This run uses the ASAP7 PDK with modified .lib files. The gates' delay, capacitance and power values were changed, so the results differ from those of the original ASAP7. The other PDK files (.lef, .gds, wire RC) are unchanged.

$ cat src/rtl/video_timing_pkg.sv
// Shared PAL 625-line timing constants used by the sync generator and the active frame tracker.
package video_timing_pkg;

  localparam int unsigned CLK_DIV    = 6;
  localparam int unsigned H_TOTAL    = 864;
  localparam int unsigned LINES_ODD  = 313;
  localparam int unsigned LINES_EVEN = 312;

  localparam int unsigned ACTIVE_H_START     = 72;
  localparam int unsigned ACTIVE_V_START     = 23;
  localparam int unsigned ACTIVE_WIDTH       = 720;
  localparam int unsigned ACTIVE_FIELD_LINES = 288;

  localparam int unsigned DIV_W = 3;
  localparam int unsigned H_W   = 10;
  localparam int unsigned V_W   = 9;

  // Index of the last line of a field, sized to the line counter.
  function automatic logic [V_W-1:0] field_last_line(input logic odd,
                                                     input int unsigned lines_odd,
                                                     input int unsigned lines_even);
    field_last_line = odd ? V_W'(lines_odd - 1) : V_W'(lines_even - 1);
  endfunction

endpackage

$ cat src/rtl/pal_sync_generator_if.sv
// Timing strobe bundle between the PAL sync generator and its consumers.
interface pal_sync_generator_if;
  import video_timing_pkg::*;

  logic           run;
  logic           dot_ce;
  logic           hsync;
  logic           vsync;
  logic           isFieldOdd;
  logic [H_W-1:0] h_count;
  logic [V_W-1:0] v_count;

  modport master (
    input  run,
    output dot_ce, hsync, vsync, isFieldOdd, h_count, v_count
  );

  modport slave (
    output run,
    input  dot_ce, hsync, vsync, isFieldOdd, h_count, v_count
  );
endinterface

$ cat src/rtl/dot_clock_enable.sv
// Dot-clock divider: div_cnt counts 0..CLK_DIV-1 and a registered dot_ce marks div_cnt == 0.
module dot_clock_enable
  import video_timing_pkg::DIV_W;
#(
  parameter int unsigned CLK_DIV = video_timing_pkg::CLK_DIV
) (
  input  logic             clk,
  input  logic             nReset,
  input  logic             run,
  output logic [DIV_W-1:0] div_cnt_next,
  output logic             dot_step,
  output logic             dot_ce
);

  localparam logic [DIV_W-1:0] DIV_LAST = DIV_W'(CLK_DIV - 1);

  logic [DIV_W-1:0] div_cnt_q, div_cnt_d;
  logic             run_q, run_d;
  logic             dot_ce_q, dot_ce_d;
  logic             step;

  // The first edge with run sampled high keeps the counter at origin so the
  // origin strobes are emitted on that edge; counting starts on the next one.
  always_comb begin
    div_cnt_d = '0;
    step      = 1'b0;
    run_d     = run;
    if (run && run_q) begin
      if (div_cnt_q >= DIV_LAST) begin
        div_cnt_d = '0;
        step      = 1'b1;
      end else begin
        div_cnt_d = div_cnt_q + 1'b1;
      end
    end
    dot_ce_d = run && (div_cnt_d == '0);
  end

  always_ff @(posedge clk or negedge nReset) begin
    if (!nReset) begin
      div_cnt_q <= '0;
      run_q     <= 1'b0;
      dot_ce_q  <= 1'b0;
    end else begin
      div_cnt_q <= div_cnt_d;
      run_q     <= run_d;
      dot_ce_q  <= dot_ce_d;
    end
  end

  assign div_cnt_next = div_cnt_d;
  assign dot_step     = step;
  assign dot_ce       = dot_ce_q;

endmodule

$ cat src/rtl/pal_sync_generator.sv
// PAL interlaced sync generator: dot/line/field counters with single-cycle hsync, vsync and dot_ce strobes.
module pal_sync_generator #(
  parameter int unsigned CLK_DIV    = video_timing_pkg::CLK_DIV,
  parameter int unsigned H_TOTAL    = video_timing_pkg::H_TOTAL,
  parameter int unsigned LINES_ODD  = video_timing_pkg::LINES_ODD,
  parameter int unsigned LINES_EVEN = video_timing_pkg::LINES_EVEN
) (
  input  logic                  clk,
  input  logic                  nReset,
  pal_sync_generator_if.master  sync
);
  import video_timing_pkg::*;

  localparam logic [H_W-1:0] H_LAST = H_W'(H_TOTAL - 1);

  logic [DIV_W-1:0] div_cnt_next;
  logic             dot_step;
  logic             dot_ce;

  logic [H_W-1:0] h_q, h_d;
  logic [V_W-1:0] v_q, v_d;
  logic [V_W-1:0] v_last;
  logic           odd_q, odd_d;
  logic           hsync_q, hsync_d;
  logic           vsync_q, vsync_d;

  dot_clock_enable #(
    .CLK_DIV (CLK_DIV)
  ) u_dot_clock_enable (
    .clk          (clk),
    .nReset       (nReset),
    .run          (sync.run),
    .div_cnt_next (div_cnt_next),
    .dot_step     (dot_step),
    .dot_ce       (dot_ce)
  );

  always_comb begin
    h_d    = h_q;
    v_d    = v_q;
    odd_d  = odd_q;
    v_last = field_last_line(odd_q, LINES_ODD, LINES_EVEN);
    if (!sync.run) begin
      h_d   = '0;
      v_d   = '0;
      odd_d = 1'b1;
    end else if (dot_step) begin
      if (h_q >= H_LAST) begin
        h_d = '0;
        if (v_q >= v_last) begin
          v_d   = '0;
          odd_d = ~odd_q;
        end else begin
          v_d = v_q + 1'b1;
        end
      end else begin
        h_d = h_q + 1'b1;
      end
    end
    // Strobes decode the post-edge counter state so each register lines up
    // with the counter value it describes; vsync lands one dot-phase later.
    hsync_d = sync.run && (div_cnt_next == '0) && (h_d == '0);
    vsync_d = sync.run && (div_cnt_next == DIV_W'(1)) && (h_d == '0) && (v_d == '0);
  end

  always_ff @(posedge clk or negedge nReset) begin
    if (!nReset) begin
      h_q     <= '0;
      v_q     <= '0;
      odd_q   <= 1'b1;
      hsync_q <= 1'b0;
      vsync_q <= 1'b0;
    end else begin
      h_q     <= h_d;
      v_q     <= v_d;
      odd_q   <= odd_d;
      hsync_q <= hsync_d;
      vsync_q <= vsync_d;
    end
  end

  assign sync.dot_ce     = dot_ce;
  assign sync.hsync      = hsync_q;
  assign sync.vsync      = vsync_q;
  assign sync.isFieldOdd = odd_q;
  assign sync.h_count    = h_q;
  assign sync.v_count    = v_q;

endmodule

$ cat src/flat_wrapper.sv
// flat-port wrapper written by rule: the top's interface ports become plain ports
module pal_sync_generator_flat import video_timing_pkg::*;
#(
  parameter int unsigned CLK_DIV    = video_timing_pkg::CLK_DIV,
  parameter int unsigned H_TOTAL    = video_timing_pkg::H_TOTAL,
  parameter int unsigned LINES_ODD  = video_timing_pkg::LINES_ODD,
  parameter int unsigned LINES_EVEN = video_timing_pkg::LINES_EVEN
)
  (clk, nReset, sync_run, sync_dot_ce, sync_hsync, sync_vsync, sync_isFieldOdd, sync_h_count, sync_v_count);
  pal_sync_generator_if sync_i ();
  input  logic clk;
  input  logic nReset;
  input wire logic [$bits(sync_i.run)-1:0] sync_run;
  output wire logic [$bits(sync_i.dot_ce)-1:0] sync_dot_ce;
  output wire logic [$bits(sync_i.hsync)-1:0] sync_hsync;
  output wire logic [$bits(sync_i.vsync)-1:0] sync_vsync;
  output wire logic [$bits(sync_i.isFieldOdd)-1:0] sync_isFieldOdd;
  output wire logic [$bits(sync_i.h_count)-1:0] sync_h_count;
  output wire logic [$bits(sync_i.v_count)-1:0] sync_v_count;
  assign sync_i.run = sync_run;
  assign sync_dot_ce = sync_i.dot_ce;
  assign sync_hsync = sync_i.hsync;
  assign sync_vsync = sync_i.vsync;
  assign sync_isFieldOdd = sync_i.isFieldOdd;
  assign sync_h_count = sync_i.h_count;
  assign sync_v_count = sync_i.v_count;
  pal_sync_generator #(.CLK_DIV(CLK_DIV), .H_TOTAL(H_TOTAL), .LINES_ODD(LINES_ODD), .LINES_EVEN(LINES_EVEN)) u_core (.clk(clk), .nReset(nReset), .sync(sync_i));
endmodule
$ cat config.mk
export PLATFORM = asap7
export DESIGN_NAME = pal_sync_generator_flat
export DESIGN_NICKNAME = d
export VERILOG_FILES = /design/src/rtl/video_timing_pkg.sv /design/src/rtl/pal_sync_generator_if.sv /design/src/rtl/dot_clock_enable.sv /design/src/rtl/pal_sync_generator.sv /design/src/flat_wrapper.sv
export SDC_FILE = /design/constraint.sdc
export NUM_CORES = 1
export LEC_CHECK = 0
export BUFFER_PORTS_ARGS = -buffer_cell BUFx2_ASAP7_75t_R
export CAP_MARGIN = 25
export CELL_PAD_IN_SITES_DETAIL_PLACEMENT = 0
export CELL_PAD_IN_SITES_GLOBAL_PLACEMENT = 1
export CORE_MARGIN = 0.75
export CORE_UTILIZATION = 35
export CORNER = TC
export DETAILED_ROUTE_END_ITERATION = 8
export PLACE_DENSITY_LB_ADDON = 0.3
export RECOVER_POWER = 100
export SYNTH_ARGS = -nofsm -noshare
export SYNTH_HDL_FRONTEND = slang
export SYNTH_SLANG_ARGS = --single-unit
export TC_NLDM_LIB_FILES = /design/modified/asap7sc7p5t_AO_RVT_TT_nldm_211120.lib /design/modified/asap7sc7p5t_INVBUF_RVT_TT_nldm_220122.lib /design/modified/asap7sc7p5t_OA_RVT_TT_nldm_211120.lib /design/modified/asap7sc7p5t_SIMPLE_RVT_TT_nldm_211120.lib /design/modified/asap7sc7p5t_SEQ_RVT_TT_nldm_220123.lib
$ cat constraint.sdc
# times in ps, capacitances in fF
create_clock -name clk -period 520 [get_ports clk]
set_clock_uncertainty 5 [all_clocks]
set_input_delay 52 -clock clk [delete_from_list [all_inputs] [get_ports clk]]
set_output_delay 52 -clock clk [all_outputs]
set_load 2 [all_outputs]
$ cat asap7_excerpts/config.mk
# Excerpt of asap7/config.mk
# The design's config.mk overrides what is set with ?=.
export DONT_USE_CELLS          = *x1p*_ASAP7* *xp*_ASAP7*
export DONT_USE_CELLS          += SDF* ICG*
export IO_PLACER_H             ?= M4
export IO_PLACER_V             ?= M5
export PLACE_DENSITY ?= 0.60
export MIN_ROUTING_LAYER       ?= M2
export MIN_CLK_ROUTING_LAYER   ?= M4
export MAX_ROUTING_LAYER       ?= M7
$ cat asap7_excerpts/tech.lef
# Excerpt of asap7/lef/asap7_tech_1x_201209.lef
LAYER M2
  TYPE ROUTING ;
  DIRECTION HORIZONTAL ;
  WIDTH 0.018 ;
  PITCH 0.045 0.036 ;
END M2
LAYER M3
  TYPE ROUTING ;
  DIRECTION VERTICAL ;
  PITCH 0.036 ;
  WIDTH 0.018 ;
END M3
LAYER M4
  TYPE ROUTING ;
  DIRECTION HORIZONTAL ;
  PITCH 0.048 ;
  WIDTH 0.024 ;
END M4
LAYER M5
  TYPE ROUTING ;
  DIRECTION VERTICAL ;
  PITCH 0.048 ;
  WIDTH 0.024 ;
END M5
LAYER M6
  TYPE ROUTING ;
  DIRECTION HORIZONTAL ;
  PITCH 0.064 ;
  WIDTH 0.032 ;
END M6
LAYER M7
  TYPE ROUTING ;
  DIRECTION VERTICAL ;
  PITCH 0.064 ;
  WIDTH 0.032 ;
  TYPE ROUTING ;
  DIRECTION VERTICAL ;
END M7
# Excerpt of asap7/lef/asap7sc7p5t_28_R_1x_220121a.lef
SITE asap7sc7p5t
  CLASS CORE ;
  SIZE 0.054 BY 0.270 ;
END asap7sc7p5t
$ cat asap7_excerpts/setRC.tcl
# Excerpt of asap7/setRC.tcl
# kohm/um and fF/um, for estimates until the routed wires are extracted.
set_layer_rc -layer M2 -resistance 4.62311E-02 -capacitance 1.84542E-01
set_layer_rc -layer M3 -resistance 3.63251E-02 -capacitance 1.53955E-01
set_layer_rc -layer M4 -resistance 2.03083E-02 -capacitance 1.89434E-01
set_layer_rc -layer M5 -resistance 1.93005E-02 -capacitance 1.71593E-01
set_layer_rc -layer M6 -resistance 1.18619E-02 -capacitance 1.76146E-01
set_layer_rc -layer M7 -resistance 1.25311E-02 -capacitance 1.47030E-01
set_wire_rc -signal -resistance 3.23151E-02 -capacitance 1.73323E-01
set_wire_rc -clock -resistance 5.13971E-02 -capacitance 1.44549E-01
$ cat asap7_excerpts/modified/cells.lib
/* Modified .lib (not the original ASAP7 values) */
/* An excerpt, not the whole library; the values are the modified ones that the flow read. It holds,
   for a selection of cell families, the type with the most instances after synthesis of the first
   run. Some cells of the worst setup path after synthesis of the first run are included. Some of
   that path's arcs have their delay table, with only the index points near the path's slews and
   loads. Further tables are examples, with their first few index points only. Units and nominal
   conditions, the same in each file, are given once. Everything else is left out. */
/* /design/modified/asap7sc7p5t_AO_RVT_TT_nldm_211120.lib (modified) */
library (asap7sc7p5t_AO_RVT_TT_nldm_211120) {
  delay_model : table_lookup;
  capacitive_load_unit (1,ff);
  leakage_power_unit : "1pW";
  time_unit : "1ps";
  voltage_unit : "1V";
  input_threshold_pct_fall : 50;
  input_threshold_pct_rise : 50;
  nom_voltage : 0.7;
  output_threshold_pct_fall : 50;
  output_threshold_pct_rise : 50;
  slew_lower_threshold_pct_fall : 10;
  slew_lower_threshold_pct_rise : 10;
  slew_upper_threshold_pct_fall : 90;
  slew_upper_threshold_pct_rise : 90;
  lu_table_template (delay_template_7x7_x1) {
    variable_1 : input_net_transition;
    variable_2 : total_output_net_capacitance;
  }
  cell (AO21x2_ASAP7_75t_R) {
    area : 0.10206;
    pin (Y) {
      direction : output;
      function : "(A1 * A2) + (B)";
      timing () {
        related_pin : "A2";
        timing_sense : positive_unate;
        timing_type : combinational;
        cell_fall (delay_template_7x7_x1) {
          index_1 ("40, 80");
          index_2 ("2.88, 5.76");
          values ( \
            "56.845, 65.5058", \
            "70.3596, 79.4019" \
          );
        }
      }
    }
    pin (A1) {
      direction : input;
      capacitance : 0.60641;
    }
    pin (A2) {
      direction : input;
      capacitance : 0.623262;
    }
    pin (B) {
      direction : input;
      capacitance : 0.623966;
    }
  }
  cell (AOI21x1_ASAP7_75t_R) {
    area : 0.11664;
    leakage_power () {
      value : 114.263;
    }
    pin (Y) {
      direction : output;
      function : "(!A1 * !B) + (!A2 * !B)";
    }
    pin (A1) {
      direction : input;
      capacitance : 1.21265;
    }
    pin (A2) {
      direction : input;
      capacitance : 1.04999;
    }
    pin (B) {
      direction : input;
      capacitance : 1.23646;
    }
  }
}
/* /design/modified/asap7sc7p5t_INVBUF_RVT_TT_nldm_220122.lib (modified) */
library (asap7sc7p5t_INVBUF_RVT_TT_nldm_211120) {
  lu_table_template (delay_template_7x7_x1) {
    variable_1 : input_net_transition;
    variable_2 : total_output_net_capacitance;
  }
  power_lut_template (power_template_7x7_x1) {
    variable_1 : input_transition_time;
    variable_2 : total_output_net_capacitance;
  }
  cell (BUFx3_ASAP7_75t_R) {
    area : 0.08748;
    leakage_power () {
      value : 257.841;
    }
    pin (Y) {
      direction : output;
      function : "A";
    }
    pin (A) {
      direction : input;
      capacitance : 0.604406;
    }
  }
  cell (BUFx6f_ASAP7_75t_R) {
    area : 0.1458;
    pin (Y) {
      direction : output;
      function : "A";
      timing () {
        related_pin : "A";
        timing_sense : positive_unate;
        timing_type : combinational;
        cell_fall (delay_template_7x7_x1) {
          index_1 ("10, 20, 40");
          index_2 ("2.88, 5.76, 11.52, 23.04");
          values ( \
            "23.5221, 26.5151, 31.5258, 40.4654", \
            "28.2763, 31.2269, 36.2381, 45.1564", \
            "36.274, 39.3711, 44.5563, 53.5478" \
          );
        }
      }
    }
    pin (A) {
      direction : input;
      capacitance : 1.15476;
    }
  }
  cell (INVx1_ASAP7_75t_R) {
    area : 0.04374;
    leakage_power () {
      value : 35.2996;
    }
    pin (Y) {
      direction : output;
      function : "!A";
      timing () {
        related_pin : "A";
        timing_sense : negative_unate;
        timing_type : combinational;
        cell_rise (delay_template_7x7_x1) {
          index_1 ("5, 10, 20");
          index_2 ("0.72, 1.44");
          values ( \
            "10.0844, 14.3682", \
            "12.7011, 16.9592", \
            "16.9261, 22.2922" \
          );
        }
      }
      internal_power () {
        related_pin : "A";
        rise_power (power_template_7x7_x1) {
          index_1 ("5, 10, 20");
          index_2 ("0.72, 1.44");
          values ( \
            "0.0717298, 0.0736066", \
            "0.0685798, 0.0703504", \
            "0.0674753, 0.0685946" \
          );
        }
      }
    }
    pin (A) {
      direction : input;
      capacitance : 0.526939;
    }
  }
}
/* /design/modified/asap7sc7p5t_OA_RVT_TT_nldm_211120.lib (modified) */
library (asap7sc7p5t_OA_RVT_TT_nldm_211120) {
  lu_table_template (delay_template_7x7_x1) {
    variable_1 : input_net_transition;
    variable_2 : total_output_net_capacitance;
  }
  cell (OAI21x1_ASAP7_75t_R) {
    area : 0.11664;
    leakage_power () {
      value : 133.081;
    }
    pin (Y) {
      direction : output;
      function : "(!A1 * !A2) + (!B)";
      timing () {
        related_pin : "A1";
        timing_sense : negative_unate;
        timing_type : combinational;
        cell_rise (delay_template_7x7_x1) {
          index_1 ("5, 10");
          index_2 ("0.72, 1.44, 2.88");
          values ( \
            "16.4272, 20.9584, 29.9511", \
            "18.8393, 23.4159, 32.4654" \
          );
        }
      }
    }
    pin (A1) {
      direction : input;
      capacitance : 1.02341;
    }
    pin (A2) {
      direction : input;
      capacitance : 0.876297;
    }
    pin (B) {
      direction : input;
      capacitance : 1.15063;
    }
  }
}
/* /design/modified/asap7sc7p5t_SIMPLE_RVT_TT_nldm_211120.lib (modified) */
library (asap7sc7p5t_SIMPLE_RVT_TT_nldm_211120) {
  lu_table_template (delay_template_7x7_x1) {
    variable_1 : input_net_transition;
    variable_2 : total_output_net_capacitance;
  }
  power_lut_template (power_template_7x7_x1) {
    variable_1 : input_transition_time;
    variable_2 : total_output_net_capacitance;
  }
  cell (AND3x1_ASAP7_75t_R) {
    area : 0.08748;
    leakage_power () {
      value : 66.5016;
    }
    pin (Y) {
      direction : output;
      function : "(A * B * C)";
      internal_power () {
        related_pin : "C";
        rise_power (power_template_7x7_x1) {
          index_1 ("5, 10, 20");
          index_2 ("0.72, 1.44, 2.88");
          values ( \
            "0.103842, 0.108372, 0.11324", \
            "0.100427, 0.104749, 0.109647", \
            "0.0953928, 0.0993143, 0.101747" \
          );
        }
      }
    }
    pin (A) {
      direction : input;
      capacitance : 0.62514;
    }
    pin (B) {
      direction : input;
      capacitance : 0.586196;
    }
    pin (C) {
      direction : input;
      capacitance : 0.585427;
    }
  }
  cell (AND3x2_ASAP7_75t_R) {
    area : 0.10206;
    pin (Y) {
      direction : output;
      function : "(A * B * C)";
      timing () {
        related_pin : "C";
        timing_sense : positive_unate;
        timing_type : combinational;
        cell_rise (delay_template_7x7_x1) {
          index_1 ("10, 20, 40, 80");
          index_2 ("1.44, 2.88, 5.76");
          values ( \
            "41.2576, 47.1804, 57.0065", \
            "43.7195, 49.6304, 59.4751", \
            "48.1713, 54.1496, 64.0115", \
            "55.2051, 61.326, 71.3833" \
          );
        }
      }
    }
    pin (A) {
      direction : input;
      capacitance : 0.625885;
    }
    pin (B) {
      direction : input;
      capacitance : 0.583853;
    }
    pin (C) {
      direction : input;
      capacitance : 0.619161;
    }
  }
  cell (NAND2x1_ASAP7_75t_R) {
    area : 0.08748;
    leakage_power () {
      value : 75.7255;
    }
    pin (Y) {
      direction : output;
      function : "(!A) + (!B)";
      timing () {
        related_pin : "B";
        timing_sense : negative_unate;
        timing_type : combinational;
        cell_rise (delay_template_7x7_x1) {
          index_1 ("10, 20");
          index_2 ("0.72, 1.44");
          values ( \
            "15.243, 19.7529", \
            "19.9626, 25.1699" \
          );
        }
      }
    }
    pin (A) {
      direction : input;
      capacitance : 0.831754;
    }
    pin (B) {
      direction : input;
      capacitance : 0.831878;
    }
  }
  cell (NOR3x1_ASAP7_75t_R) {
    area : 0.16038;
    leakage_power () {
      value : 133.971;
    }
    pin (Y) {
      direction : output;
      function : "(!A * !B * !C)";
      timing () {
        related_pin : "A";
        timing_sense : negative_unate;
        timing_type : combinational;
        cell_rise (delay_template_7x7_x1) {
          index_1 ("5, 10, 20");
          index_2 ("0.72, 1.44");
          values ( \
            "9.07172, 12.0296", \
            "10.405, 13.4449", \
            "12.7778, 16.2737" \
          );
        }
      }
    }
    pin (A) {
      direction : input;
      capacitance : 1.22373;
    }
    pin (B) {
      direction : input;
      capacitance : 1.18874;
    }
    pin (C) {
      direction : input;
      capacitance : 1.14874;
    }
  }
  cell (OR4x1_ASAP7_75t_R) {
    area : 0.10206;
    leakage_power () {
      value : 71.0615;
    }
    pin (Y) {
      direction : output;
      function : "(A) + (B) + (C) + (D)";
    }
    pin (A) {
      direction : input;
      capacitance : 0.530596;
    }
    pin (B) {
      direction : input;
      capacitance : 0.491151;
    }
    pin (C) {
      direction : input;
      capacitance : 0.487522;
    }
    pin (D) {
      direction : input;
      capacitance : 0.504836;
    }
  }
  cell (OR5x1_ASAP7_75t_R) {
    area : 0.11664;
    pin (Y) {
      direction : output;
      function : "(A) + (B) + (C) + (D) + (E)";
      timing () {
        related_pin : "E";
        timing_sense : positive_unate;
        timing_type : combinational;
        cell_fall (delay_template_7x7_x1) {
          index_1 ("20, 40");
          index_2 ("0.72, 1.44");
          values ( \
            "45.5099, 49.7644", \
            "48.5467, 52.8141" \
          );
        }
      }
    }
    pin (A) {
      direction : input;
      capacitance : 0.459828;
    }
    pin (B) {
      direction : input;
      capacitance : 0.418004;
    }
    pin (C) {
      direction : input;
      capacitance : 0.416525;
    }
    pin (D) {
      direction : input;
      capacitance : 0.417086;
    }
    pin (E) {
      direction : input;
      capacitance : 0.45029;
    }
  }
  cell (TIEHIx1_ASAP7_75t_R) {
    area : 0.04374;
    leakage_power () {
      value : 0.57871;
    }
    pin (H) {
      direction : output;
      function : "1";
    }
  }
  cell (XNOR2x2_ASAP7_75t_R) {
    area : 0.16038;
    leakage_power () {
      value : 288.575;
    }
    pin (Y) {
      direction : output;
      function : "(A * B) + (!A * !B)";
      timing () {
        related_pin : "A";
        timing_sense : positive_unate;
        timing_type : combinational;
        when : "B";
        cell_rise (delay_template_7x7_x1) {
          index_1 ("5, 10");
          index_2 ("1.44, 2.88, 5.76");
          values ( \
            "34.1865, 39.956, 49.8639", \
            "35.989, 41.7577, 51.6676" \
          );
        }
      }
    }
    pin (A) {
      direction : input;
      capacitance : 0.87539;
    }
    pin (B) {
      direction : input;
      capacitance : 0.846313;
    }
  }
}
/* /design/modified/asap7sc7p5t_SEQ_RVT_TT_nldm_220123.lib (modified) */
library (asap7sc7p5t_SEQ_RVT_TT_nldm_220123) {
  lu_table_template (delay_template_7x7) {
    variable_1 : input_net_transition;
    variable_2 : total_output_net_capacitance;
  }
  power_lut_template (passive_power_template_7x1) {
    variable_1 : input_transition_time;
  }
  cell (DFFASRHQNx1_ASAP7_75t_R) {
    area : 0.37908;
    leakage_power () {
      value : 389.549;
    }
    pin (QN) {
      direction : output;
      function : "IQN";
      timing () {
        related_pin : "CLK";
        timing_sense : non_unate;
        timing_type : rising_edge;
        cell_fall (delay_template_7x7) {
          index_1 ("5, 10");
          index_2 ("1.44, 2.88, 5.76, 11.52");
          values ( \
            "90.1062, 104.185, 125, 158.503", \
            "92.7797, 106.865, 127.68, 161.191" \
          );
        }
      }
    }
    pin (CLK) {
      direction : input;
      capacitance : 0.532334;
      internal_power () {
        when : "(!D * !RESETN * !SETN * !QN)";
        rise_power (passive_power_template_7x1) {
          index_1 ("5, 10, 20");
          values ( \
            "0.250993, 0.248262, 0.243674" \
          );
        }
      }
    }
    pin (D) {
      direction : input;
      capacitance : 0.645931;
    }
    pin (RESETN) {
      direction : input;
      capacitance : 0.850758;
    }
    pin (SETN) {
      direction : input;
      capacitance : 1.24137;
    }
    ff (IQN,IQNN) {
      clear : "!SETN";
      clocked_on : "CLK";
      next_state : "!D";
      preset : "!RESETN";
    }
  }
}
# results with the modified .lib
# Cells and area after synthesis of the first run, for the excerpt's cell types
[synth_cells_by_type] cell="DFFASRHQNx1" n=27 total_area_um2=10.235
[synth_cells_by_type] cell="INVx1" n=24 total_area_um2=1.050
[synth_cells_by_type] cell="AND3x1" n=17 total_area_um2=1.487
[synth_cells_by_type] cell="OR4x1" n=8 total_area_um2=0.816
[synth_cells_by_type] cell="NAND2x1" n=8 total_area_um2=0.700
[synth_cells_by_type] cell="OAI21x1" n=6 total_area_um2=0.700
[synth_cells_by_type] cell="XNOR2x2" n=5 total_area_um2=0.802
[synth_cells_by_type] cell="OR5x1" n=4 total_area_um2=0.467
[synth_cells_by_type] cell="AOI21x1" n=3 total_area_um2=0.350
[synth_cells_by_type] cell="BUFx3" n=3 total_area_um2=0.262
[synth_cells_by_type] cell="NOR3x1" n=2 total_area_um2=0.321
[synth_cells_by_type] cell="AND3x2" n=2 total_area_um2=0.204
[synth_cells_by_type] cell="AO21x2" n=2 total_area_um2=0.204
[synth_cells_by_type] cell="BUFx6f" n=1 total_area_um2=0.146
[synth_cells_by_type] cell="TIEHIx1" n=1 total_area_um2=0.044
[synth_cells_by_type] cell="types not in the excerpt (16)" n=40 total_area_um2=4.199
[synth_cells_by_type] cell="all cells" n=153 total_area_um2=21.987

# Cell delays on the worst setup path before layout of the first run
# OpenSTA, ideal clock, no wires.
[synth_path_start] path_type="flip-flop to flip-flop" launch_clock_arrival_ps=0.0
[synth_arcs] cell="DFFASRHQNx1" arc="CLK to QN" edge_in_out="rise to fall" in_slew_ps=0.0 fanout=5 load_fF=3.57 arc_delay_ps=106.5 t_out_ps=106.5
[synth_arcs] cell="AO21x2" arc="A2 to Y" edge_in_out="fall to fall" in_slew_ps=65.9 fanout=9 load_fF=5.00 arc_delay_ps=72.1 t_out_ps=178.6
[synth_arcs] cell="OR5x1" arc="E to Y" edge_in_out="fall to fall" in_slew_ps=36.8 fanout=2 load_fF=1.11 arc_delay_ps=50.4 t_out_ps=229.0
[synth_arcs] cell="AO21x2" arc="B to Y" edge_in_out="fall to fall" in_slew_ps=18.6 fanout=4 load_fF=3.87 arc_delay_ps=52.2 t_out_ps=281.1
[synth_arcs] cell="BUFx6f" arc="A to Y" edge_in_out="fall to fall" in_slew_ps=29.4 fanout=10 load_fF=6.83 arc_delay_ps=36.0 t_out_ps=317.1
[synth_arcs] cell="OR3x1" arc="B to Y" edge_in_out="fall to fall" in_slew_ps=17.3 fanout=2 load_fF=1.41 arc_delay_ps=31.7 t_out_ps=348.9
[synth_arcs] cell="NAND2x1" arc="B to Y" edge_in_out="fall to rise" in_slew_ps=17.1 fanout=1 load_fF=0.62 arc_delay_ps=17.9 t_out_ps=366.7
[synth_arcs] cell="AND3x2" arc="C to Y" edge_in_out="rise to rise" in_slew_ps=39.0 fanout=1 load_fF=0.65 arc_delay_ps=44.7 t_out_ps=411.4
[synth_capture] arrival_ps=411.4 required_ps=476.3 slack_ps=64.9

# results with the modified .lib
==> impl_metrics.ini, run 1 <==
[global_route]
grt_pass1_wl_um = 646
grt_start_max_net_pins = 28
grt_overflow_total = 0
first_global_vias = 1412
grt_usage = 0.05792

[clock_tree]
clk_pin_slew_ps = 64
cts_num_sinks = 27
cts-htree-levels = 1
cts-resized-gates = 0
cts_setup_buffers = 0
insertion_delay_ps = 72
cts_buffers = 3
postCtsHoldBufs = 3
cts.path.max_buffers = 2
clk_root_buffer_cell = BUFx2
cts_tree = done

[critical_path]
r2r_slack_ps = 34
max_stage_delay_ps = 131
cp_slowest_cell = DFFASRHQNx1
crit_type = flip-flop to flip-flop
cp_top_family = compound AO/OA/AOI/OAI gates
rr_startpoint = u_core.u_dot_clock_enable.div_cnt_q[1]
crit_fanout = 13
rr_worst_depth = 6
critPathLaunchType = flip-flop
crit_start = u_core.u_dot_clock_enable.div_cnt_q[1]
endpoint_kind = flip-flop
cp_num_buf_inv = 0
critPathRequiredTime_ps = 563
crit_chain = AO21x2 > OR5x1 > AO21x2 > NAND2x2 > AO31x2 > AND3x2
r2r_end = u_core.sync.vsync
crit_top_cell = AO21x2
crit_arrival_ps = 529

[placement]
place_area_um2 = 26.45
place.gp.congestion = 0.5508
portBuffers = 25
placedCellCount = 260
hpwl_um = 293.5

[drt]
dr_wl_m4_um = 26
m3_length_um = 188
first_pass_iters = 2
post_drt_wl_per_cell_um = 1.461
remaining_drc_errors = 0
drtIter0Drc = 11
ant_nets = 0
wl_m2_um = 159
vias_per_cell = 5.566
vias = 1486
highest-signal-layer = M5
wl_um = 390

[yosys]
ys_seq_elements = 27
syn_area_per_cell_um2 = 0.1437
yosysTopAreaCellShare = 0.4655
ys_seq_area_frac = 0.4655
netlist_area_um2 = 21.99
yosys.area.top_type = DFFASRHQNx1
synth.distinct_cells = 31
yosys_warnings = 1
synthTopCellsByArea = DFFASRHQNx1 (47%), AND3x1 (6.8%), INVx1 (4.8%), OR4x1 (3.7%), XNOR2x2 (3.6%)
synthCells = 153

[sta]
whs_ps = -1.553
fin_tns_setup_ps = 0
max_freq_ghz = 2.056
worstMarginPinSlew_ps = 176.2
drv_slew = 0
period_share = 0.9351
period_minus_slack_ps = 486.3
rsz0062_at_grt = false
relSlewSlack = 0.4494
setup_viol = 0
hold_viol = 5

[floorplanning]
dieArea_um2 = 88.83
initial_core_util = 0.3562
rows = 29
die_h_um = 9.425
ios = 26
die_w_um = 9.425
coreArea_um2 = 61.73

[layout]
layout_commonest_cell = BUFx2
drive_gt1_frac = 0.2919
fill_cells = 344
area_growth_pct = 22.15
antenna_cells = 0
layout_common_cells = BUFx2 (35), DFFASRHQNx1 (27), TIEHIx1 (27), INVx1 (26), AND3x1 (17)
fin_area_um2 = 26.86
fin_nets = 213
stdcell_count = 267

[pwr]
power.leakage_nw = 21.06
peakVddDrop_mv = 0.7788
power_density_mw_per_mm2 = 2444

[status]
failed_checks = negative hold slack
status = finished, violations left

[flow_run]
max-cap-violations = 0

[min_path]
hold_path.class = input pin to async pin
[cells by family (layout without fill, tap and decap cells)]
logic type,count (synthesis),count (layout),synth area share
AOI/OAI and AO/OA,19,19,0.1028
DFF,27,27,0.4655
other,1,27,0.001989
xor gates and xnor gates,8,8,0.05968
buffers and inverters,33,63,0.08156
and+or+nand+nor,65,65,0.2885
[cells in the mapped netlist]
cell and instances:
BUFx6f 1, AO31x2 1, OR2x2 2, XOR2x2 1, BUFx2 3, AND4x1 4
NOR2x1 2, NAND3x1 1, NAND2x1 8, AND2x4 1, XNOR2x2 5, AO21x2 2
AND3x1 17, OR4x1 8, OR5x1 4, TIEHIx1 1, AND2x2 6, INVx1 24
OA21x2 3, AOI221x1 1, AND3x2 2, XNOR2x1 2, AOI21x1 3, NOR3x1 2
BUFx3 3, OAI21x1 6, AO21x1 3, NAND2x2 1, INVx2 2, DFFASRHQNx1 27
OR3x1 7
[power by group]
| part | leakage (nW) | total [mW] | internal, mW | switching (mW) |
|---|---|---|---|---|
| clock | 0.275 | 0.0239 | 0.00426 | 0.0196 |
| sequential | 5.36 | 0.0343 | 0.0338 | 0.000476 |
| combinational | 15.4 | 0.00748 | 0.00184 | 0.00563 |
[sequential cells by signal, summed over array words and instances (netlist names)]
| signal | count |
|---|---|
| u_core.u_dot_clock_enable.dot_ce | 1 |
| u_core.u_dot_clock_enable.div_cnt_q | 3 |
| u_core.sync.v_count | 9 |
| u_core.sync.hsync | 1 |
| u_core.sync.h_count | 10 |
| u_core.u_dot_clock_enable.run_q | 1 |
| u_core.sync.vsync | 1 |
| u_core.sync.isFieldOdd | 1 |
[stage by stage]
stage | setup WS (ps) | util | power (mW)
floorplan | 64.91 | - | 0.04061
global placement | 50.88 | 0.4284 | 0.04284
detailed placement | 46.44 | 0.4284 | 0.04286
CTS | 33.96 | 0.4362 | 0.06642
global route | 20.18 | 0.4351 | 0.06856
finish | 33.73 | 0.4351 | 0.06563
[metal layers]
metal / global-route usage / up-vias
M3: 0.1093 / 71
M2: 0.1375 / 803
M7: 0 / -
M5: 0.02146 / 0
M6: 0 / 0
M1: - / 593
M4: 0.01493 / 19
[worst max-delay path by stage]
stage | end | slack [ps] | cells past startpoint
2_1_floorplan | u_core.sync.v_count[4] | 65 | 7
3_3_place_gp | u_core.sync.vsync | 51 | 6
3_5_place_dp | u_core.sync.vsync | 46 | 6
4_1_cts | u_core.sync.vsync | 34 | 6
5_1_grt | u_core.sync.vsync | 20 | 7
6_report | u_core.sync.vsync | 34 | 6
[cell type report]
cell class,count,area [um^2],share of cell area
sequential,27,10.24,0.3811
multi-input combinational,92,9.914,0.3692
timing repair buffer,33,2.420,0.09012
tap,58,1.691,0.06297
tie,27,1.181,0.04397
inverter,26,1.152,0.04289
clock buffer,3,0.2187,0.008143
clock inverter,1,0.04374,0.001629
Power figures use the tool's default switching activity.
==> run 2: changes to the inputs <==
--- a/config.mk
+++ b/config.mk
@@ -12,3 +12,3 @@
 export CORE_MARGIN = 0.75
-export CORE_UTILIZATION = 35
+export CORE_UTILIZATION = 30
 export CORNER = TC
@@ -17,2 +17,3 @@
 export RECOVER_POWER = 100
+export SKIP_CTS_REPAIR_TIMING = 1
 export SYNTH_ARGS = -nofsm -noshare
==> constraint.sdc (replaced) <==
# times in ps, capacitances in fF
create_clock -name clk -period 520 [get_ports clk]
set_clock_uncertainty 5 [all_clocks]
set_input_delay 104 -clock clk [delete_from_list [all_inputs] [get_ports clk]]
set_output_delay 104 -clock clk [all_outputs]
set_load 2 [all_outputs]
# results with the modified .lib
==> impl_metrics.ini, run 2 (synthesis results as in run 1) <==
[placement]
portBuffers = 25
hpwl_um = 308.9
placedCellCount = 267
place.gp.congestion = 0.5393

[global_route]
first_global_vias = 1443
grt_pass1_wl_um = 646
grt_start_max_net_pins = 28
grt_overflow_total = 0
grt_usage = 0.04980

[clock_tree]
clk_pin_slew_ps = 69
cts_num_sinks = 27
cts-htree-levels = 1
cts.path.max_buffers = 2
cts_tree = done
insertion_delay_ps = 73
cts_buffers = 3
clk_root_buffer_cell = BUFx2

[critical_path]
crit_arrival_ps = 532
r2r_slack_ps = 39
endpoint_kind = flip-flop
critPathLaunchType = flip-flop
crit_fanout = 8
critPathRequiredTime_ps = 570
rr_startpoint = u_core.u_dot_clock_enable.div_cnt_q[2]
rr_worst_depth = 7
crit_type = flip-flop to flip-flop
r2r_end = u_core.sync.vsync

[drt]
remaining_drc_errors = 0
wl_um = 404
vias_per_cell = 5.742
drtIter0Drc = 21
vias = 1556
post_drt_wl_per_cell_um = 1.491
wl_m2_um = 170
m3_length_um = 193
first_pass_iters = 2
ant_nets = 0
dr_wl_m4_um = 25

[floorplanning]
rows = 31
initial_core_util = 0.3079
die_h_um = 10.06
die_w_um = 10.06
coreArea_um2 = 71.41
dieArea_um2 = 101.2
ios = 26

[sta]
period_share = 0.9255
relSlewSlack = 0.4571
setup_viol = 0
fin_tns_setup_ps = 0
period_minus_slack_ps = 481.2
drv_slew = 0
hold_viol = 0
whs_ps = 26.79
worstMarginPinSlew_ps = 173.7
max_freq_ghz = 2.078
rsz0062_at_grt = false

[layout]
regArea_um2 = 10.24
largest_register_ffs = 10
fill_cells = 374
multi_input_area_um2 = 9.914
drive_gt1_frac = 0.2967
stdcell_count = 271
layout_common_cells = BUFx2 (33), DFFASRHQNx1 (27), TIEHIx1 (27), INVx1 (25), AND3x1 (17)
antenna_cells = 0
area_growth_pct = 22.94
fin_nets = 213
layout_commonest_cell = BUFx2

[status]
status = finished, final reports clean

[pwr]
power_density_mw_per_mm2 = 2492
power.leakage_nw = 21.29
peakVddDrop_mv = 0.8658

[min_path]
hold_path.class = input pin to async pin

[flow_run]
max-cap-violations = 0
run 2: power breakdown:
| part | leakage (nW) | switching (mW) | internal [mW] | total [mW] |
|---|---|---|---|---|
| combinational | 15.6 | 0.00566 | 0.00187 | 0.00755 |
| sequential | 5.36 | 0.000439 | 0.0338 | 0.0343 |
| clock | 0.311 | 0.0210 | 0.00459 | 0.0256 |
| total | 21.3 | 0.0271 | 0.0403 | 0.0674 |
run 2: worst max path at each step:
stage	startpoint	end	slack, ps	cells after the start
global placement	u_core.u_dot_clock_enable.div_cnt_q[2]	u_core.sync.vsync	55	6
finish	u_core.u_dot_clock_enable.div_cnt_q[2]	u_core.sync.vsync	39	7
floorplan	u_core.u_dot_clock_enable.div_cnt_q[0]	u_core.sync.v_count[4]	65	7
detailed placement	u_core.u_dot_clock_enable.div_cnt_q[2]	u_core.sync.vsync	47	6
global route	u_core.u_dot_clock_enable.div_cnt_q[2]	u_core.sync.vsync	25	6
CTS	u_core.u_dot_clock_enable.div_cnt_q[2]	u_core.sync.vsync	40	6
run 2: area by class of cell:
cell class / instances / area share
Clock buffer: 3 / 0.008091
Clock inverter: 1 / 0.002697
Inverter: 26 / 0.04261
Multi-Input combinational cell: 92 / 0.3668
Sequential cell: 27 / 0.3786
Tap cell: 62 / 0.06688
Tie cell: 27 / 0.04369
Timing Repair Buffer: 33 / 0.09061
run 2: per-layer routing:
layer / share of wire / vias to the layer above / GRT usage
M7: 0 / - / 0
M6: 0 / 0 / 0
M5: 0.037 / 0 / 0.02075
M4: 0.062 / 16 / 0.008526
M3: 0.48 / 87 / 0.09692
M2: 0.42 / 860 / 0.1175
M1: - / 593 / -
run 2: worst max-delay path, stage by stage, from the launching register on:
cell and delay (ps):
DFFASRHQNx1 133, AO21x2 58, BUFx2 41, OR5x1 72
NOR3x1 26, OA21x2 48, AO31x2 38, AND3x2 42
run 2: per-stage QoR:
| step | cell area, um^2 | util | power [mW] | setup slack, ps |
|---|---|---|---|---|
| floorplan | 23.12 | - | 0.04061 | 64.91 |
| global placement | 26.83 | 0.3757 | 0.04324 | 54.57 |
| detailed placement | 26.83 | 0.3757 | 0.04325 | 46.90 |
| CTS | 27.12 | 0.3797 | 0.06815 | 40.42 |
| global route | 27.03 | 0.3785 | 0.07029 | 25.27 |
| finish | 27.03 | 0.3785 | 0.06737 | 38.76 |
